$ cat config.mk
export PLATFORM = ihp-sg13g2
export DESIGN_NAME = pwm_capture_packer
export DESIGN_NICKNAME = d
export VERILOG_FILES = /design/src/rtl/pwm_capture_packer_pkg.sv /design/src/rtl/pwm_capture_packer_sync_edge.sv /design/src/rtl/pwm_capture_packer.sv
export SDC_FILE = /design/constraint.sdc
export NUM_CORES = 1
export LEC_CHECK = 0
export ABC_AREA = 1
export BUFFER_PORTS_ARGS = -buffer_cell sg13g2_buf_2
export CORE_MARGIN = 25
export CORE_UTILIZATION = 56
export CTS_CLUSTER_SIZE = 4
export DETAILED_ROUTE_END_ITERATION = 8
export GPL_ROUTABILITY_DRIVEN = 0
export PLACE_DENSITY = 0.89
export SLEW_MARGIN = 20
export SYNTH_ARGS = -nofsm -noshare
export SYNTH_HDL_FRONTEND = slang
export SYNTH_SLANG_ARGS = --single-unit
$ cat constraint.sdc
create_clock -name clk1 -period 2.3 [get_ports clk1]
set_clock_uncertainty 0.05 [all_clocks]
set_input_delay 0.23 -clock clk1 [delete_from_list [all_inputs] [get_ports clk1]]
set_output_delay 0.23 -clock clk1 [all_outputs]
set_load 0.01 [all_outputs]
$ cat src/rtl/pwm_capture_packer_pkg.sv
// Shared constants for the PWM capture packer: FSM states, packet type code,
// packet field widths and configuration bit positions.
package pwm_capture_packer_pkg;

  typedef enum logic [2:0] {
    ST_IDLE = 3'd0,
    ST_ARM  = 3'd1,
    ST_HIGH = 3'd2,
    ST_LOW  = 3'd3,
    ST_DONE = 3'd4
  } cap_state_e;

  localparam logic [2:0] PKT_PWM_CAP    = 3'b101;
  localparam int         PKT_TYPE_WIDTH = 3;
  localparam int         PKT_ID_WIDTH   = 8;

  localparam int CFG_ENABLE_BIT      = 0;
  localparam int CFG_OVF_CLEAR_BIT   = 1;
  localparam int CFG_SINGLE_SHOT_BIT = 2;
  localparam int CFG_ID_LSB          = 8;

endpackage

$ cat src/rtl/pwm_capture_packer_sync_edge.sv
// Two-flop synchronizer for the external PWM input followed by a level flop;
// rise/fall are registered pulses aligned with the level change.
module pwm_in_sync_edge (
  input  logic clk,
  input  logic rst,
  input  logic async_in,
  output logic level,
  output logic rise,
  output logic fall
);

  logic meta_q, meta_d;
  logic sync_q, sync_d;
  logic level_q, level_d;
  logic rise_q, rise_d;
  logic fall_q, fall_d;

  // Next-state of the synchronizer chain and edge pulses
  always_comb begin
    meta_d  = async_in;
    sync_d  = meta_q;
    level_d = sync_q;
    rise_d  = sync_q & ~level_q;
    fall_d  = ~sync_q & level_q;
  end

  // Synchronizer and edge-detect registers
  always_ff @(posedge clk) begin
    if (rst) begin
      meta_q  <= 1'b0;
      sync_q  <= 1'b0;
      level_q <= 1'b0;
      rise_q  <= 1'b0;
      fall_q  <= 1'b0;
    end else begin
      meta_q  <= meta_d;
      sync_q  <= sync_d;
      level_q <= level_d;
      rise_q  <= rise_d;
      fall_q  <= fall_d;
    end
  end

  assign level = level_q;
  assign rise  = rise_q;
  assign fall  = fall_q;

endmodule

$ cat src/rtl/pwm_capture_packer.sv
// Measures period and high time of an external PWM input in clk1 cycles and
// hands each result to the host path through a single-entry packet register.
module pwm_capture_packer
  import pwm_capture_packer_pkg::*;
#(
  parameter int DATA_PACKET_WIDTH = 51,
  parameter int CONFIG_DATA_WIDTH = 32,
  parameter int CNT_WIDTH         = 20
) (
  input  logic                         clk1,
  input  logic                         rst,
  input  logic [CONFIG_DATA_WIDTH-1:0] pwm_config_data,
  input  logic                         pwm_in,
  input  logic                         rd_ready,
  output logic                         dt_pwm_fifo_enable,
  output logic [DATA_PACKET_WIDTH-1:0] dt_pwm_fifo_data,
  output logic                         capture_ovf
);

  localparam logic [CNT_WIDTH-1:0] CNT_MAX = {CNT_WIDTH{1'b1}};
  localparam logic [CNT_WIDTH-1:0] CNT_ONE = {{(CNT_WIDTH-1){1'b0}}, 1'b1};
  localparam int HIGH_LSB   = 0;
  localparam int PERIOD_LSB = CNT_WIDTH;
  localparam int ID_LSB     = 2 * CNT_WIDTH;
  localparam int TYPE_LSB   = 2 * CNT_WIDTH + PKT_ID_WIDTH;

  function automatic logic [CNT_WIDTH-1:0] sat_inc(input logic [CNT_WIDTH-1:0] v);
    if (v == CNT_MAX) begin
      return v;
    end else begin
      return v + CNT_ONE;
    end
  endfunction

  logic                    cfg_enable_s, cfg_ovf_clear_s, cfg_single_shot_s;
  logic [PKT_ID_WIDTH-1:0] cfg_id_s;
  logic                    cfg_unused_s;
  logic                    sync_level_s, sync_rise_s, sync_fall_s;
  logic                    emit_s, drop_s;
  logic [DATA_PACKET_WIDTH-1:0] pkt_s;

  cap_state_e                   state_q, state_d;
  logic [CNT_WIDTH-1:0]         period_q, period_d;
  logic [CNT_WIDTH-1:0]         high_q, high_d;
  logic                         pkt_valid_q, pkt_valid_d;
  logic [DATA_PACKET_WIDTH-1:0] pkt_data_q, pkt_data_d;
  logic                         ovf_q, ovf_d;

  assign cfg_enable_s      = pwm_config_data[CFG_ENABLE_BIT];
  assign cfg_ovf_clear_s   = pwm_config_data[CFG_OVF_CLEAR_BIT];
  assign cfg_single_shot_s = pwm_config_data[CFG_SINGLE_SHOT_BIT];
  assign cfg_id_s          = pwm_config_data[CFG_ID_LSB +: PKT_ID_WIDTH];
  assign cfg_unused_s      = ^{pwm_config_data[CONFIG_DATA_WIDTH-1:CFG_ID_LSB+PKT_ID_WIDTH],
                               pwm_config_data[CFG_ID_LSB-1:CFG_SINGLE_SHOT_BIT+1]};

  pwm_in_sync_edge u_sync (
    .clk      (clk1),
    .rst      (rst),
    .async_in (pwm_in),
    .level    (sync_level_s),
    .rise     (sync_rise_s),
    .fall     (sync_fall_s)
  );

  // Packet image of the current counters; unused upper bits stay zero
  always_comb begin
    pkt_s                              = '0;
    pkt_s[HIGH_LSB +: CNT_WIDTH]       = high_q;
    pkt_s[PERIOD_LSB +: CNT_WIDTH]     = period_q;
    pkt_s[ID_LSB +: PKT_ID_WIDTH]      = cfg_id_s;
    pkt_s[TYPE_LSB +: PKT_TYPE_WIDTH]  = PKT_PWM_CAP;
  end

  // Measurement FSM: counters include the current cycle, so a rise restarts at 1
  always_comb begin
    state_d  = state_q;
    period_d = period_q;
    high_d   = high_q;
    emit_s   = 1'b0;
    if (!cfg_enable_s) begin
      state_d  = ST_IDLE;
      period_d = '0;
      high_d   = '0;
    end else begin
      case (state_q)
        ST_IDLE: begin
          state_d  = ST_ARM;
          period_d = '0;
          high_d   = '0;
        end
        ST_ARM: begin
          if (sync_rise_s) begin
            state_d  = ST_HIGH;
            period_d = CNT_ONE;
            high_d   = CNT_ONE;
          end else begin
            state_d  = ST_ARM;
          end
        end
        ST_HIGH: begin
          if (period_q == CNT_MAX) begin
            emit_s   = 1'b1;
            state_d  = ST_ARM;
            period_d = '0;
            high_d   = '0;
          end else begin
            period_d = sat_inc(period_q);
            high_d   = sync_level_s ? sat_inc(high_q) : high_q;
            state_d  = sync_fall_s ? ST_LOW : ST_HIGH;
          end
        end
        ST_LOW: begin
          if (sync_rise_s) begin
            emit_s   = 1'b1;
            period_d = CNT_ONE;
            high_d   = CNT_ONE;
            state_d  = cfg_single_shot_s ? ST_DONE : ST_HIGH;
          end else if (period_q == CNT_MAX) begin
            emit_s   = 1'b1;
            state_d  = ST_ARM;
            period_d = '0;
            high_d   = '0;
          end else begin
            period_d = sat_inc(period_q);
          end
        end
        ST_DONE: begin
          state_d = ST_DONE;
        end
        default: begin
          state_d  = ST_IDLE;
          period_d = '0;
          high_d   = '0;
        end
      endcase
    end
  end

  // Single-entry output buffer; a drain and a new emit in one cycle keep valid high
  always_comb begin
    pkt_valid_d = pkt_valid_q;
    pkt_data_d  = pkt_data_q;
    drop_s      = 1'b0;
    if (pkt_valid_q && rd_ready) begin
      if (emit_s) begin
        pkt_data_d  = pkt_s;
        pkt_valid_d = 1'b1;
      end else begin
        pkt_valid_d = 1'b0;
      end
    end else if (pkt_valid_q) begin
      if (emit_s) begin
        drop_s = 1'b1;
      end else begin
        drop_s = 1'b0;
      end
    end else begin
      if (emit_s) begin
        pkt_data_d  = pkt_s;
        pkt_valid_d = 1'b1;
      end else begin
        pkt_valid_d = 1'b0;
      end
    end
    if (drop_s) begin
      ovf_d = 1'b1;
    end else if (cfg_ovf_clear_s) begin
      ovf_d = 1'b0;
    end else begin
      ovf_d = ovf_q;
    end
  end

  // State, counter, packet and overflow registers
  always_ff @(posedge clk1) begin
    if (rst) begin
      state_q     <= ST_IDLE;
      period_q    <= '0;
      high_q      <= '0;
      pkt_valid_q <= 1'b0;
      pkt_data_q  <= '0;
      ovf_q       <= 1'b0;
    end else begin
      state_q     <= state_d;
      period_q    <= period_d;
      high_q      <= high_d;
      pkt_valid_q <= pkt_valid_d;
      pkt_data_q  <= pkt_data_d;
      ovf_q       <= ovf_d;
    end
  end

  assign dt_pwm_fifo_enable = pkt_valid_q;
  assign dt_pwm_fifo_data   = pkt_data_q;
  assign capture_ovf        = ovf_q;

endmodule

---- After elaboration in Yosys (flattened, before gate mapping) ----
Index checks and enable logic that the tools add are counted.
Widths: inputs -> output; s select.
word-level totals
  word-level logic and storage cells ...... 67
  input port bits ......................... 36
  output and inout bits ................... 53
  flip-flop bits (word level) ............. 101
cells by class
  bitwise logic cells ..................... 6
  equality and inequality tests ........... 11
  muxes and demuxes ....................... 31
  $add $sub $neg .......................... 2
  reduce and logical (&&, ||, !) cells .... 6
operator list
  kind                   count
  $mux 20                8
  $pmux 20 s4            2
  $mux 51                3
  $add 20x1->20 const B  2
  $eq 20x20->1 const B   2
  $pmux 3 s5             1
  $mux 1                 11
  $mux 3                 3
  $eq 3x2->1 const B     2
  $ne 3x2->1 const B     2
  $reduce_and 5->1       1
  $mux 2                 2
  $ne 2x1->1 const B     2
  $not 1->1              4
  $eq 3x1->1 const B     1
  $eq 3x3->1 const B     1
  $logic_not 3->1        1
  $ne 3x3->1 const B     1
  $and 1x1->1            2
  $pmux 1 s2             1
  $reduce_and 2->1       1
  $reduce_bool 2->1      1
  $reduce_or 2->1        1
  $logic_and 1x1->1      1

---- Logic depth before layout (Yosys ltp) ----
Gate-level depths: netlist (run 1).
  word-level depth ........................ 9
  mapped depth ............................ 16
  gate-level depth less buffers ........... 14

---- By module ----
From an unflattened synthesis (run 1), not the netlist that was laid out.
unflattened totals
  cells, all modules ...................... 576
  area, all modules ....................... 8701.7 um^2
modules (own cells, without submodules)
  module              instances  area each (um^2)  cells each  seq. area each (um^2)
  pwm_capture_packer  1          8373.3            563         4604.9
  pwm_in_sync_edge    1          328.4             13          244.9

---- Least setup slack after synthesis (run 1) ----
OpenSTA, ideal clock, no wires.
  path kind ............................... reg2reg
  start point ............................. register high_q[1]
  end point ............................... register high_q[17]
  slack ................................... 397 ps
  data required time ...................... 2123 ps
  library setup time ...................... 127 ps
  path buffers ............................ 3
  clock period less this slack ............ 1903 ps
  stages on the path, launching flop included .. 17
  arrival ................................. 1726 ps
  path through ............................ dfrbpq_1 > nand2_2 > nor3_2 > nand4_1 > nor3_2 > nand4_1 > nor3_2 > nand3_1 > buf_4 > nor3_2 > nand3_1 > nand2_2 > nand2_2 > buf_8 > buf_16 > nand2_2 > a21oi_2
between the ends
  longest elaborated chain between the ends .. 5
  elaborated cells on any way between the ends .. 8
  those cells by class .................... add/sub: 1; eq/ne: 2; mux: 4; reduce/logical: 1
RTL lines
  item                    line                       text
  start, declared         pwm_capture_packer.sv:44   logic [CNT_WIDTH-1:0] high_q, high_d;
  start signal, assigned  pwm_capture_packer.sv:186  high_q <= high_d;
  $add 20x1->20           pwm_capture_packer.sv:31   return v + CNT_ONE;
  $mux 20                 pwm_capture_packer.sv:28   if (v == CNT_MAX) begin
  $mux 20                 pwm_capture_packer.sv:108  high_d = sync_level_s ? sat_inc(high_q) : high_q;
  $mux 20                 pwm_capture_packer.sv:101  if (period_q == CNT_MAX) begin
  $pmux 20 s4             pwm_capture_packer.sv:85   case (state_q)
Several ways; a longest one is shown, not always the timed one. The select of a mux whose other input is x is not followed.
A chain may end at the register's enable or synchronous reset.

---- Worst setup path after layout (run 1) ----
  start point ............................. register high_q[1]
  end point ............................... register high_q[3]
The elaborated chain is that of the path after synthesis.

==> results.toml, run 1 <==
[status]
status = "finished with violations"
violations = "max-fanout violations"

[timing]
fin_crit_sh_pct = 91.3
hold_ws_ns = 0.0466
tns_ns = 0
drv_fanout = 1
rsz0062_at_grt = "no"
setup_ws_ns = 0.199
relSlewSlack_pct = 86.2
finalHoldViolCount = 0
drv_slew = 0
fmax_mhz = 476
layout_min_cycle_time_ns = 2.10
setup_viol = 0
tightest_slew_ns = 0.345

[setup_path]
start_kind = "flip-flop"
cp_data_required_time_ns = 2.48
worstSetupPathType = "reg2reg"
cp.arrival_ns = 2.28
crit_fanout = 8
endpoint_kind = "flip-flop"

[cells_and_area]
area_growth_syn_to_layout_pct = 21.5
n_antenna_cell = 0
area.sequential_sq_um = 4850
nNetsFinal = 834
stdcell_count = 809
drive_gt1_share_pct = 14.5
multi_input_area_sq_um = 3110
n_fill_cell = 700
utilization_pct = 71.4

[floorplan]
rows = 32
die_x_um = 176
io_pins = 89
taps = 0
dieHeight_um = 176
start_util_pct = 58.8
fp.dieArea_sq_um = 31000
coreArea_sq_um = 15200

[clocking]
clock-sinks = 99
clkSlewWorstSetupHoldPaths_ns = 0.04
clk_latency_ns = 0.34
cts_tree = "built"
cts_buffers = 17
cts_max_level = 4
cts-root-buf = "buf_4"
cts.path.max_buffers = 2
cts_resized = 0

[synth]
synth_cell_types = 28
syn_area_sq_um = 8910
yosysSeqAreaShare_pct = 54.5
synth.avg_cell_area_sq_um = 15.2
synth_top_cell_by_area = "dfrbpq_1"
synth.top_cells.by_area = "dfrbpq_1 (54%), a21oi_1 (8.3%), inv_1 (6.1%)"
syn_inst = 584
synth_top_area_share_pct = 54.5
synth.ff_latch_count = 99
synth-warning-count = 1

[job]
drv_cap = 0

[grt]
grt_util_all_layers_pct = 7.17
grt_pass1_vias = 4211
antenna_found_initial = 0
grt_max_degree = 17
overflow = 0
grt_pass1_wl_um = 26200

[detailed_routing]
viasPerCell = 5.39
vias = 4364
first_iter_violations = 279
remaining_drc_errors = 0
wl_um = 16300
wire_per_inst_um = 20.1
ant_nets = 0
drt_pass1_iterations = 4

[power_and_ir_drop]
ir_drop_uv = 5210
pwr_density_cell_nw_per_um2 = 314
power.leakage_nw = 330

[place]
pre_cts_ws_ns = 0.0677
io_buffers = 66
hpwl_um = 12800
place_inst = 767

[hold_path]
min_path_type = "in2reg"
cells in the mapped netlist (all sizes together):
cell,n
nor3,34
tielo,1
nand2b,5
buf,33
a21oi,84
nor4,3
nand3b,1
nor2,54
o21ai,58
nand4,4
a221oi,3
tiehi,1
nand2,68
and2,2
inv,100
nand3,26
dfrbpq,99
nor2b,6
and3,2
flip-flops by register name, indices dropped and copies added (netlist names):
name,count
period_q,20
u_sync.level,1
dt_pwm_fifo_enable,1
high_q,20
u_sync.meta_q,1
capture_ovf,1
u_sync.fall,1
state_q,3
dt_pwm_fifo_data,49
u_sync.rise,1
u_sync.level_d,1
per-stage QoR:
| stage | cell area [sq um] | total power (W) |
|---|---|---|
| 6_report | 10800 | 0.00340 |
| 2_1_floorplan | 9620 | 0.00244 |
| 4_1_cts | 10700 | 0.00342 |
| 5_1_grt | 10800 | 0.00351 |
| 3_5_place_dp | 10200 | 0.00246 |
| 3_3_place_gp | 10200 | 0.00245 |
critical path: stages, from the launching register on:
cell      delay (ns)
dfrbpq_1        0.23
nand2_2         0.11
nor3_2          0.10
nand4_1         0.11
buf_2           0.11
nor3_2          0.13
nand4_1         0.17
nor3_2          0.13
nand3_1         0.13
nor3_2          0.13
nand3_1         0.12
nand2_2         0.09
nand2_2         0.08
buf_4           0.11
buf_1           0.09
nor2_2          0.06
nor2_1          0.04
logic make-up after synthesis:
family | share of synthesized area [%]
AO/OA/AOI/OAI | 15.1
buffers and inverters | 10.4
flip-flops | 54.5
other | 0.163
AND/OR/NAND/NOR | 19.8
path summary, 6_finish.rpt:
check / cells past startpoint / startpoint / slack, ns / to
hold / removal: 3 / pwm_config_data[13] / 0.05 / dt_pwm_fifo_data[45]
setup / recovery: 16 / high_q[1] / 0.20 / high_q[3]
hold reg to reg: 1 / u_sync.level_d / 0.21 / u_sync.fall
setup reg to reg: 16 / high_q[1] / 0.20 / high_q[3]
final cells by class:
| class | count | share of cell area (%) |
|---|---|---|
| Sequential cell | 99 | 44.8 |
| Multi-Input combinational cell | 350 | 28.8 |
| Timing Repair Buffer | 130 | 10.4 |
| Tie cell | 100 | 6.71 |
| Inverter | 100 | 5.03 |
| Clock buffer | 17 | 3.62 |
| Clock inverter | 13 | 0.654 |
what timing repair did:
action                                  4_1_cts  5_1_grt
endpoints found under the setup margin        0       62
endpoints found under the hold margin         3        0
setup buffers                                 0       10
hold buffers                                  2        0
cells in the final DEF (no fill, tap or decap):
cell	netlist	layout
inv_1	100	113
and3_1	2	2
buf_1	15	52
a21oi_2	3	3
dfrbpq_1	99	99
buf_8	3	16
a221oi_1	3	3
buf_2	8	72
nand2_2	8	8
o21ai_1	58	58
nor4_2	1	1
nor4_1	2	2
nor2_2	7	7
tiehi	1	99
nand3b_1	1	1
a21oi_1	81	81
nor2b_1	6	6
nor3_1	29	29
nor2_1	47	47
nand3_1	26	26
tielo	1	1
nand2_1	60	60
nand4_1	4	4
buf_4	6	5
nor3_2	5	5
nand2b_1	5	5
dlygate4sd3_1	0	2
and2_1	2	2
per-layer routing:
| metal | routed length (um) | global-route usage, % |
|---|---|---|
| Metal2 | 8860 | 19.5 |
| Metal5 | 2 | 0 |
| Metal4 | 851 | 0.273 |
| Metal3 | 6560 | 10.0 |
power breakdown:
| part | internal (W) | switching [W] |
|---|---|---|
| clock network | 0.000542 | 0.000419 |
| registers | 0.00233 | 0.00000443 |
| logic | 0.0000280 | 0.0000721 |
Power figures use the tool's default switching activity.
==> run 2, diff against run 1 <==
Settings changed: MAX_ROUTING_LAYER set to Metal4, PLACE_DENSITY 0.89 to unset, PLACE_DENSITY_LB_ADDON set to 0.08.
==> run 2 against run 1 <==
Net effect: the run still ends with max-fanout violations unresolved; worst setup slack worse by 0.031 ns; final cell count down 0.25%; sequential cell count unchanged; clock power about the same; critical path depth fell by 2; first-iteration DRC count is 18% lower; final area increased by 0.18%; critical endpoint is now high_q[7].
==> results.toml, run 2 (synthesized netlist as in run 1, its figures left out) <==
[detailed_routing]
routedLengthmetal2_um = 8820
remaining_drc_errors = 0
wire_per_inst_um = 19.0
dr_wl_metal4_um = 441
ant_nets = 0
first_iter_violations = 229
wl_um = 15300
highest_layer = "Metal4"
metal3_length_um = 6070
drt_pass1_iterations = 4
viasPerCell = 5.18
vias = 4184

[clocking]
clkSlewWorstSetupHoldPaths_ns = 0.04
cts_buffers = 17
cts_max_level = 4
cts_tree = "built"
clk_latency_ns = 0.33
cts.path.max_buffers = 2
clock-sinks = 99
cts-root-buf = "buf_4"

[cells_and_area]
n_fill_cell = 717
largest_reg_flops = 49
area_growth_syn_to_layout_pct = 21.7
nNetsFinal = 832
area.sequential_sq_um = 4860
multi_input_area_sq_um = 3110
final_common_cell = "inv_1"
layout_common_cells = "inv_1 (113), tiehi (99), dfrbpq_1 (95), a21oi_1 (81), buf_2 (70)"
utilization_pct = 71.5
n_antenna_cell = 0
drive_gt1_share_pct = 15.1

[timing]
relSlewSlack_pct = 86.3
tns_ns = 0
rsz0062_at_grt = "yes"
drv_fanout = 1
setup_ws_ns = 0.168
tightest_slew_ns = 0.343
fin_crit_sh_pct = 92.7
setup_viol = 0
fmax_mhz = 469
layout_min_cycle_time_ns = 2.13
drv_slew = 0
finalHoldViolCount = 0

[grt]
grt_max_degree = 17
antenna_found_initial = 0
overflow = 0
grt_pass1_vias = 4190
grt_util_all_layers_pct = 9.48
grt_pass1_wl_um = 25200

[floorplan]
fp.dieArea_sq_um = 31000
dieHeight_um = 176
start_util_pct = 58.8
taps = 0
rows = 32
io_pins = 89
coreArea_sq_um = 15200
die_x_um = 176

[setup_path]
cp.arrival_ns = 2.28
rr_endpoint = "high_q[7]"
worstSetupPathType = "reg2reg"
start_kind = "flip-flop"
endpoint_kind = "flip-flop"
reg2regPathDepth = 14
timing.rr.start = "high_q[1]"
crit_fanout = 8
cp_data_required_time_ns = 2.45
r2r_setup_slack_ns = 0.17

[status]
violations = "max-fanout violations"
status = "finished with violations"

[hold_path]
holdPathEnd = "capture_ovf"
min_path_type = "in2reg"
whs_path_depth = 3
worstHoldStart = "pwm_config_data[1]"

[place]
io_buffers = 66
pre_cts_ws_ns = 0.102
hpwl_um = 12100

[power_and_ir_drop]
ir_drop_uv = 4370
fin_total_pwr_w = 0.00340
pwr_density_cell_nw_per_um2 = 314
power.leakage_nw = 323

[job]
drv_cap = 0
## run 2: changes by cell type in the layout (fill, tap and decap cells not counted)
cell / change
dfrbpq_1: -4
dfrbpq_2: +4
buf_1: -2
buf_2: -2
buf_8: +2
buf_4: +1
dlygate4sd3_1: -1
## run 2: what timing repair did
action,4_1_cts,5_1_grt
setup buffers,0,11
hold buffers,1,0
hold endpoints to repair,1,0
resized for setup,0,7
endpoints found under the setup margin,0,49
## run 2: how the worst max path moves through the flow
stage	from	to	cells past startpoint
3_5_place_dp	high_q[1]	high_q[14]	15
5_1_grt	high_q[1]	high_q[7]	14
2_1_floorplan	high_q[1]	high_q[17]	16
6_report	high_q[1]	high_q[7]	14
3_3_place_gp	high_q[1]	high_q[14]	15
4_1_cts	high_q[1]	high_q[14]	15
## run 2: metal layers
layer,vias up,GRT usage (%)
Metal2,1801,18.4
Metal5,-,-
Metal4,0,0
Metal1,2299,-
Metal3,84,9.92
## run 2: worst max-delay path, stage by stage (launching register included)
cell      delay, ns
dfrbpq_2       0.21
nand2_2        0.08
nor3_2         0.10
nand4_1        0.17
nor3_2         0.17
nand4_1        0.23
nor3_2         0.15
nand3_1        0.13
nor3_2         0.13
nand3_1        0.14
nand2_2        0.08
buf_4          0.13
buf_1          0.09
nand3_1        0.07
a21oi_1        0.08
## run 2: power by group
part           internal [W]  switching, W
logic             0.0000277     0.0000694
clock network      0.000541      0.000422
registers           0.00234    0.00000445
## run 2: per-stage QoR
step                      std cells  area (sq um)  hold slack, ns
after CTS                       796         10700          0.0232
final                           807         10800          0.0494
after floorplan                 682          9620           0.184
after detailed placement        765         10200           0.190
after global placement          765         10200           0.195
after global routing            807         10800          0.0281
## run 2: layout make-up
cell class	instances	share of cell area, %
tie cells	100	6.70
flip-flops and latches	99	44.8
clock inverters	13	0.653
inverters	100	5.02
repair buffers	128	10.5
clock buffers	17	3.62
multi-input cells	350	28.7
==> run 3, diff against run 2 <==
Settings changed: RECOVER_POWER set to 50.
==> run 3 against run 2 <==
Net effect: combinational power hardly changed; first-iteration DRC count is 5.2% higher; global-route usage stayed put; utilization is 0.68 points lower; clock power hardly changed; clock-buffer cell count stayed put; non-clock buffer count stayed put; sequential cell count stayed put; via count hardly changed; sequential share of layout area is 0.43 points higher; the flow still finishes with violations (max-fanout violations).
==> results.toml, run 3 (synthesized netlist as in run 1, its figures left out) <==
[setup_path]
crit_fanout = 8
r2r_setup_slack_ns = 0.16
cp_data_required_time_ns = 2.45
worstSetupPathType = "reg2reg"
endpoint_kind = "flip-flop"
cp.arrival_ns = 2.29
start_kind = "flip-flop"
reg2regPathDepth = 14

[timing]
drv_fanout = 1
rsz0062_at_grt = "yes"
relSlewSlack_pct = 86.1
setup_ws_ns = 0.159
hold_ws_ns = 0.0456
finalHoldViolCount = 0
fin_crit_sh_pct = 93.1
layout_min_cycle_time_ns = 2.14
fmax_mhz = 467
tightest_slew_ns = 0.348
drv_slew = 0
setup_viol = 0

[cells_and_area]
area_growth_syn_to_layout_pct = 20.5
final_common_cell = "inv_1"
n_antenna_cell = 0
multi_input_area_sq_um = 3100
drive_gt1_share_pct = 8.43
area.sequential_sq_um = 4860
largest_reg_flops = 49
nNetsFinal = 832
layout_common_cells = "inv_1 (113), buf_1 (103), tiehi (99), dfrbpq_1 (95), a21oi_1 (81)"
n_fill_cell = 744

[grt]
antenna_found_initial = 0
grt_max_degree = 17
grt_pass1_vias = 4190
grt_util_all_layers_pct = 9.48
grt_pass1_wl_um = 25200
overflow = 0

[clocking]
cts_max_level = 4
clock-sinks = 99
cts-root-buf = "buf_4"
cts_buffers = 17
clkSlewWorstSetupHoldPaths_ns = 0.04
cts.path.max_buffers = 2
clk_latency_ns = 0.34
cts_tree = "built"

[floorplan]
coreArea_sq_um = 15200
io_pins = 89
fp.dieArea_sq_um = 31000
taps = 0
dieHeight_um = 176
die_x_um = 176
rows = 32
start_util_pct = 58.8

[detailed_routing]
highest_layer = "Metal4"
wire_per_inst_um = 18.9
remaining_drc_errors = 0
dr_wl_metal4_um = 322
vias = 4182
ant_nets = 0
first_iter_violations = 241
drt_pass1_iterations = 4
viasPerCell = 5.18
routedLengthmetal2_um = 8880
wl_um = 15300
metal3_length_um = 6070

[power_and_ir_drop]
power.leakage_nw = 323
swShare_pct = 14.6
ir_drop_uv = 5250
p_comb_share_pct = 2.9
pwr_density_cell_nw_per_um2 = 317
intPower_w = 0.00290
clockPowerShare_pct = 28.4
p_switching_w = 0.000497
power_frac_seq_pct = 68.8

[status]
violations = "max-fanout violations"
status = "finished with violations"

[hold_path]
min_path_type = "in2reg"
whs_path_depth = 3

[place]
io_buffers = 66
hpwl_um = 12100
pre_cts_ws_ns = 0.102

[job]
drv_cap = 0
==> run 3: timing repair <==
item                                   CTS  global route
endpoints found under the hold margin    1             0
setup buffers                            0            11
gates resized for setup                  0             7
hold buffers                             1             0
setup endpoints to repair                0            49
==> run 3: power by group through the flow <==
stage / clock, W / sequential [W] / combinational, W
6_report: 0.000965 / 0.00234 / 0.0000973
5_1_grt: 0.00106 / 0.00234 / 0.000112
4_1_cts: 0.000996 / 0.00234 / 0.0000929
3_5_place_dp: 0 / 0.00237 / 0.0000915
3_3_place_gp: 0 / 0.00237 / 0.0000893
2_1_floorplan: 0 / 0.00236 / 0.0000739
==> run 3: critical path, stage by stage (launching register included) <==
cell	delay, ns
dfrbpq_2	0.21
nand2_2	0.08
nor3_2	0.10
nand4_1	0.17
nor3_2	0.18
nand4_1	0.23
nor3_2	0.15
nand3_1	0.13
nor3_2	0.13
nand3_1	0.14
nand2_2	0.08
buf_4	0.13
buf_1	0.09
nand3_1	0.07
a21oi_1	0.08
==> run 3: cell type report <==
| class | count | share of cell area (%) |
|---|---|---|
| clock inverter | 13 | 0.659 |
| clock buffer | 17 | 3.65 |
| sequential | 99 | 45.3 |
| timing repair buffer | 128 | 9.67 |
| inverter | 100 | 5.07 |
| multi-input combinational | 350 | 28.9 |
| tie | 100 | 6.76 |
==> run 3: routing by layer <==
| layer | global-route usage [%] | vias up |
|---|---|---|
| Metal5 | - | - |
| Metal4 | 0 | 0 |
| Metal3 | 9.92 | 70 |
| Metal2 | 18.4 | 1814 |
| Metal1 | - | 2298 |
==> run 3: worst paths after layout <==
path	startpoint	end
worst max-delay path	high_q[1]	high_q[7]
worst min-delay path	pwm_config_data[1]	capture_ovf
worst max register to register	high_q[1]	high_q[7]
worst min register to register	u_sync.level_d	u_sync.fall
==> run 3: through the flow <==
stage                     setup TNS, ns  power (W)  area, sq um  std cells  utilization [%]
after floorplan                       0    0.00244         9620        682                -
after global placement                0    0.00245        10200        765             67.6
after detailed placement              0    0.00246        10200        765             67.6
after CTS                             0    0.00343        10700        796             70.8
after global routing             -0.506    0.00351        10700        807             70.8
final                                 0    0.00340        10700        807             70.8
